## config.mk

```make
export PLATFORM = asap7
export DESIGN_NAME = serializer
export DESIGN_NICKNAME = d
export VERILOG_FILES = /design/src/rtl/serializer.sv
export SDC_FILE = /design/constraint.sdc
export NUM_CORES = 1
export LEC_CHECK = 0
export BUFFER_PORTS_ARGS = -buffer_cell BUFx2_ASAP7_75t_R
export CORE_AREA = 1 1 6.8 7
export CORNER = WC
export DETAILED_ROUTE_END_ITERATION = 12
export DIE_AREA = 0 0 7.8 8
export REMOVE_ABC_BUFFERS = 1
export SYNTH_ARGS = -nofsm -noshare
export SYNTH_HDL_FRONTEND = slang
export SYNTH_SLANG_ARGS = --single-unit
```

## constraint.sdc

```tcl
# times in ps, capacitances in fF
create_clock -name clk -period 370 [get_ports clk]
set_input_delay 18.5 -clock clk [delete_from_list [all_inputs] [get_ports clk]]
set_output_delay 18.5 -clock clk [all_outputs]
set_load 2 [all_outputs]
```

## src/rtl/serializer.sv

```systemverilog
// rtl/serializer.sv - parallel-to-serial converter, one WIDTH-bit word every WIDTH bit-clock cycles
module serializer #(
    parameter int WIDTH     = 10,
    parameter bit MSB_FIRST = 1'b0
) (
    input  logic             clk,
    input  logic             rst,
    input  logic             en,
    input  logic [WIDTH-1:0] data,
    output logic             data_req,
    output logic             serialized,
    output logic             word_start
);

    localparam int             CW   = (WIDTH > 1) ? $clog2(WIDTH) : 1;
    localparam logic [CW-1:0]  LAST = CW'(WIDTH - 1);

    logic [CW-1:0]    cnt;
    logic [WIDTH-1:0] shreg;
    logic             load;
    logic             first_bit;
    logic             next_bit;

    // A load happens on the enabled edge that closes the current frame.
    assign load     = en && (cnt == LAST);
    assign data_req = rst && load;

    // First bit is taken from live data on the load edge; later bits come
    // from the captured copy only, so data may change freely between loads.
    assign first_bit = MSB_FIRST ? data[WIDTH-1] : data[0];
    assign next_bit  = MSB_FIRST ? shreg[WIDTH-2] : shreg[1];

    // Frame counter, captured word and registered serial outputs.
    always_ff @(posedge clk or negedge rst) begin
        if (!rst) begin
            cnt        <= LAST;
            shreg      <= '0;
            serialized <= 1'b0;
            word_start <= 1'b0;
        end else if (!en) begin
            cnt        <= LAST;
            serialized <= 1'b0;
            word_start <= 1'b0;
        end else if (load) begin
            cnt        <= '0;
            shreg      <= data;
            serialized <= first_bit;
            word_start <= 1'b1;
        end else begin
            cnt        <= cnt + CW'(1);
            serialized <= next_bit;
            word_start <= 1'b0;
            // Rotate so the next bit to send always sits in the same position.
            shreg      <= MSB_FIRST ? {shreg[WIDTH-2:0], shreg[WIDTH-1]}
                                    : {shreg[0], shreg[WIDTH-1:1]};
        end
    end

endmodule

```

==> results.py, run 1 <==
metrics = {
    "run_status": {
        "status": "finished, final reports clean",
    },
    "logic_synthesis": {
        "synth_seq_area_share_pct": 47.3,
        "synth_cell_types": 21,
        "syn_area_per_cell_um2": 0.139,
        "ys_top_cells_by_area": "DFFASRHQNx1, AO21x1, AO221x1",
        "yosysTopAreaCell": "DFFASRHQNx1",
        "syn_inst": 92,
        "synth.ff_latch_count": 16,
        "synth_top_cell_area_share_pct": 47.3,
        "syn_area_um2": 12.8,
        "yosysWarnings": 1,
    },
    "setup_path": {
        "critical_path.top_delay_family": "flip-flops",
        "r2r_start": "cnt[0]",
        "path_class": "reg -> out",
        "worstPathMaxFanout": 8,
        "path_buf_inv": 2,
        "r2r_end": "shreg[6]",
        "critPathLaunchType": "register",
        "worst_path_max_delay_cell": "DFFASRHQNx1",
        "cp_data_required_time_ps": 352,
        "reg2reg_slack_ps": 22,
        "r2r_cells": 4,
        "path_cells": "INVx2 > AND3x1 > AND3x1 > BUFx2",
        "crit_top_cell": "AND3x1",
        "endpoint_kind": "primary output",
        "worst-endpoint-arrival_ps": 337,
        "critPathMaxStageDelay_ps": 106,
    },
    "floorplan": {
        "core_um2": 32.5,
        "start_util_pct": 39.5,
        "die_y_um": 8,
        "io_pins": 16,
        "die_area_um2": 62.4,
        "die-width_um": 7.80,
        "fp-row-count": 21,
    },
    "clock_tree": {
        "numCtsBuffers": 3,
        "cts_tree": "built",
        "clock_path_buffers": 2,
        "cts.sinks": 16,
        "path_clk_slew_ps": 45,
        "clk_latency_ps": 65,
        "root_buffer": "BUFx2",
        "h-tree-depth": 1,
    },
    "drt": {
        "ant_nets": 0,
        "wl_m3_um": 111,
        "vias_per_cell": 5.55,
        "drt_iter0_markers": 14,
        "wl_per_cell_um": 1.41,
        "drt_first_pass_iters": 3,
        "wirelength_um": 238,
        "wl_m4_um": 22,
        "drcViolationCount": 0,
        "vias": 938,
        "wl_m2_um": 93,
    },
    "timing": {
        "min_period_ps": 356,
        "fmax_mhz": 2810,
        "hold_viol": 0,
        "finalCritPeriodShare_pct": 96.2,
        "tightest_slew_ps": 127,
        "grt_setup_unrepaired": "no",
        "timing.hold.ws_ps": 6.00,
        "tns_ps": 0,
        "slew_headroom_pct": 60.3,
        "finalClockSkew_ps": 4.98,
        "setup_viol": 0,
        "slew_violations": 0,
    },
    "layout": {
        "fillers": 177,
        "syn2layout_area_growth_pct": 26.7,
        "layout.nets": 141,
        "finalInstanceArea_um2": 16.2,
        "drive_above_1_share_pct": 32.3,
        "diodes": 0,
        "final_cell_mix": "BUFx2, DFFASRHQNx1, TIEHIx1, INVx1, AO21x1",
        "layout_commonest_cell": "BUFx2",
    },
    "worst_hold_path": {
        "holdPathStages": 3,
        "hold_start": "data[0]",
        "min_path_type": "in -> reg",
        "hold_path_end": "serialized",
    },
    "power_and_ir_drop": {
        "p_per_area_nw_per_um2": 7240,
        "combinationalPowerShare_pct": 33.7,
        "intPower_uw": 80.3,
        "pwr-share-seq_pct": 43.9,
        "clkPwrFrac_pct": 22.4,
        "p_sw_share_pct": 31.6,
        "ir_drop_mv": 3.86,
        "leakage_nw": 135,
        "switchingPower_uw": 37.2,
    },
    "global_routing": {
        "grt_max_degree": 18,
        "grt_use_total_pct": 5.04,
        "grt_remaining_overflow": 0,
        "grt_pass1_wl_um": 397,
        "grt_pass1_vias": 917,
    },
    "place": {
        "gp_congestion": 0.471,
        "hpwl_um": 172,
        "numPortBuffers": 15,
        "place_area_um2": 15.5,
    },
    "flow_run": {
        "drv_cap": 0,
    },
}
tightest hold or removal path, cell delays in order:
cell and delay (ps):
BUFx2 23, BUFx2 28, AO21x1 31
worst max path at each step:
stage	start	to	slack, ps	cells after the start
after floorplan	cnt[1]	shreg[6]	-5	4
after global placement	cnt[0]	data_req	40	4
after detailed placement	cnt[0]	data_req	35	4
after CTS	cnt[2]	data_req	3	4
after global routing	cnt[0]	data_req	1	4
final	cnt[0]	data_req	14	4
cells in the mapped netlist:
master,number
AND2x2,8
AND3x1,4
AND4x1,3
AND5x1,6
AO21x1,9
AO221x1,5
AOI21x1,6
BUFx2,4
BUFx3,1
BUFx4f,1
DFFASRHQNx1,16
INVx1,16
INVx2,3
NAND2x1,1
NOR2x1,1
OAI21x1,3
OR4x1,1
OR5x1,1
TIEHIx1,1
XNOR2x2,1
XOR2x2,1
what timing repair did:
item | in CTS | in global routing
gates resized for setup | 2 | 1
hold buffers | 3 | 0
endpoints found under the hold margin | 18 | 0
setup buffers | 1 | 0
endpoints found under the setup margin | 1 | 1
through the flow:
stage	cells	utilization [%]	power [mW]	setup slack [ps]
detailed placement	161	47.8	0.0915	34.7
global route	169	50.0	0.122	0.986
floorplan	101	-	0.0824	-4.51
finish	169	50.0	0.118	14.2
CTS	169	50.0	0.118	3.17
global placement	161	47.8	0.0910	39.8
cell families (layout without fill, tap and decap cells):
logic type	count (synthesis)	count (layout)	synth area share (%)
compound gates	23	23	20.0
other cells	1	16	0.341
xor+xnor	2	2	2.50
simple gates	25	25	19.1
buf+inv	25	45	10.7
flops	16	16	47.3
per-layer routing:
| metal | vias to the layer above | share of wire, % | track usage, % |
|---|---|---|---|
| M1 | 369 | - | - |
| M2 | 515 | 39 | 11.3 |
| M3 | 43 | 47 | 9.41 |
| M4 | 11 | 9.2 | 2.10 |
| M5 | 0 | 4.6 | 2.12 |
| M6 | 0 | 0 | 0 |
| M7 | - | 0 | 0 |
cell type report:
cell class | instances | area, um^2 | share of cell area, %
tap | 42 | 1.22 | 7.54
tie | 16 | 0.700 | 4.31
clock buffer | 4 | 0.394 | 2.42
inverter | 19 | 0.904 | 5.57
sequential | 16 | 6.07 | 37.3
timing repair buffer | 22 | 1.62 | 9.96
multi-input combinational | 50 | 5.34 | 32.9
power groups by stage:
stage                     clock, mW  sequential, mW  combinational, mW
after floorplan                   0          0.0535             0.0289
after global placement            0          0.0528             0.0382
after detailed placement          0          0.0528             0.0387
after CTS                    0.0271          0.0517             0.0396
after global routing         0.0280          0.0522             0.0419
final                        0.0264          0.0517             0.0396
registers in the layout, summed over array words and instances (netlist names):
register and flops:
shreg 10, cnt 4, serialized 1, word_start 1
Power figures use the tool's default switching activity.
==> inputs of run 2 (changes only) <==
--- a/config.mk
+++ b/config.mk
@@ -5,11 +5,11 @@
 export SDC_FILE = /design/constraint.sdc
 export NUM_CORES = 1
 export LEC_CHECK = 0
-export BUFFER_PORTS_ARGS = -buffer_cell BUFx2_ASAP7_75t_R
 export CORE_AREA = 1 1 6.8 7
 export CORNER = WC
 export DETAILED_ROUTE_END_ITERATION = 12
 export DIE_AREA = 0 0 7.8 8
+export DONT_BUFFER_PORTS = 1
 export REMOVE_ABC_BUFFERS = 1
 export SYNTH_ARGS = -nofsm -noshare
 export SYNTH_HDL_FRONTEND = slang
==> results.py, run 2 (synthesis results as in run 1) <==
metrics = {
    "run_status": {
        "status": "finished, final reports clean",
    },
    "flow_run": {
        "drv_cap": 0,
    },
    "power_and_ir_drop": {
        "ir_drop_mv": 3.57,
        "leakage_nw": 125,
        "p_per_area_nw_per_um2": 7480,
    },
    "drt": {
        "wirelength_um": 247,
        "vias": 944,
        "vias_per_cell": 5.94,
        "ant_nets": 0,
        "wl_per_cell_um": 1.55,
        "drt_iter0_markers": 28,
        "drt_first_pass_iters": 2,
        "drcViolationCount": 0,
    },
    "layout": {
        "layout.nets": 131,
        "syn2layout_area_growth_pct": 21.0,
        "largest_reg_flops": 10,
        "final_cell_mix": "DFFASRHQNx1, TIEHIx1, INVx1, BUFx2, AO21x1",
        "max_flop_register": "shreg",
        "finalInstanceArea_um2": 15.5,
        "largestRegisters": "shreg: 10 flops, cnt: 4 flops",
        "drive_above_1_share_pct": 26.5,
        "diodes": 0,
        "instances_no_fill": 159,
    },
    "floorplan": {
        "start_util_pct": 39.5,
        "io_pins": 16,
        "core_um2": 32.5,
        "die-width_um": 7.80,
        "fp-row-count": 21,
        "die_area_um2": 62.4,
        "die_y_um": 8,
    },
    "timing": {
        "timing.hold.ws_ps": 1.27,
        "finalCritPeriodShare_pct": 95.0,
        "min_period_ps": 352,
        "tightest_slew_ps": 114,
        "fmax_mhz": 2840,
        "hold_viol": 0,
        "setup_viol": 0,
        "grt_setup_unrepaired": "no",
        "slew_headroom_pct": 64.2,
        "finalClockSkew_ps": 5.99,
        "slew_violations": 0,
    },
    "global_routing": {
        "grt_max_degree": 17,
        "grt_use_total_pct": 5.12,
        "grt_pass1_vias": 919,
        "grt_remaining_overflow": 0,
        "grt_pass1_wl_um": 416,
    },
    "setup_path": {
        "cp_data_required_time_ps": 403,
        "critPathLaunchType": "register",
        "worstPathMaxFanout": 6,
        "worst-endpoint-arrival_ps": 385,
        "endpoint_kind": "register",
        "critical_path.top_delay_family": "flip-flops",
        "worst_path_max_delay_cell": "DFFASRHQNx1",
        "path_class": "reg -> reg",
        "path_buf_inv": 2,
        "path_cells": "BUFx3 > BUFx2 > OR4x1 > AO21x1 > AOI21x1",
        "critPathMaxStageDelay_ps": 107,
    },
    "place": {
        "hpwl_um": 169,
        "dpl.cell_count": 145,
        "numPortBuffers": 0,
        "place_area_um2": 14.3,
        "gp_congestion": 0.481,
    },
    "clock_tree": {
        "clk_latency_ps": 65,
        "path_clk_slew_ps": 45,
        "numCtsBuffers": 3,
        "h-tree-depth": 1,
        "cts.sinks": 16,
        "root_buffer": "BUFx2",
        "cts_tree": "built",
        "clock_path_buffers": 2,
    },
    "worst_hold_path": {
        "min_path_type": "in -> reg",
    },
}
## run 2: metrics by stage
step           power (mW)  utilization, %  setup TNS [ps]  setup slack [ps]
6_report            0.116            47.8               0              18.4
5_1_grt             0.120            47.8               0              9.23
4_1_cts             0.116            47.5               0              10.8
3_5_place_dp       0.0869            44.2               0              43.7
3_3_place_gp       0.0864            44.2               0              47.8
2_1_floorplan      0.0824               -           -12.8             -4.51
## run 2: worst register-to-register path: cells and delay by family (launching register included)
kind | cells | stage delay, ps
AOI/OAI and AO/OA | 2 | 64
buffers and inverters | 2 | 72
DFF | 1 | 107
and+or+nand+nor | 1 | 77
## run 2: area by class of cell
| cell class | instances | area (um^2) |
|---|---|---|
| Fill cell | 166 | 16.9 |
| Sequential cell | 16 | 6.07 |
| Multi-Input combinational cell | 50 | 5.34 |
| Tap cell | 42 | 1.22 |
| Inverter | 19 | 0.904 |
| Timing Repair Buffer | 12 | 0.889 |
| Tie cell | 16 | 0.700 |
| Clock buffer | 4 | 0.394 |
## run 2: layer usage
metal  GRT usage, %  vias to the layer above  share of wire [%]  wire length, um
M5             1.79                        0                3.2                8
M7                0                        -                  0                0
M2             11.9                      522                 35               86
M6                0                        0                  0                0
M1                -                      349                  -                -
M3             9.56                       61                 51              125
M4             2.10                       12                 11               27
## run 2: worst paths after layout
| kind | startpoint | end | slack (ps) | depth (start not counted) |
|---|---|---|---|---|
| max | cnt[0] | shreg[5] | 18 | 5 |
| min | en | cnt[0] | 1 | 2 |
| max reg2reg | cnt[0] | shreg[5] | 18 | 5 |
| min reg2reg | shreg[6] | shreg[6] | 85 | 1 |
| max in group asynchronous | rst | cnt[0] | 299 | 3 |
| min in group asynchronous | rst | cnt[1] | 6 | 3 |
## run 2: timing repair
action,4_1_cts,5_1_grt
pin swaps,0,0
setup endpoints to repair,1,1
gates resized for setup,1,1
hold buffers,7,0
setup buffers,2,1
endpoints found under the hold margin,31,0
## run 2: report_power, final
group | switching [mW] | internal (mW) | total, mW
clock | 0.0125 | 0.0136 | 0.0261
combinational | 0.0191 | 0.0189 | 0.0381
sequential | 0.00513 | 0.0466 | 0.0518
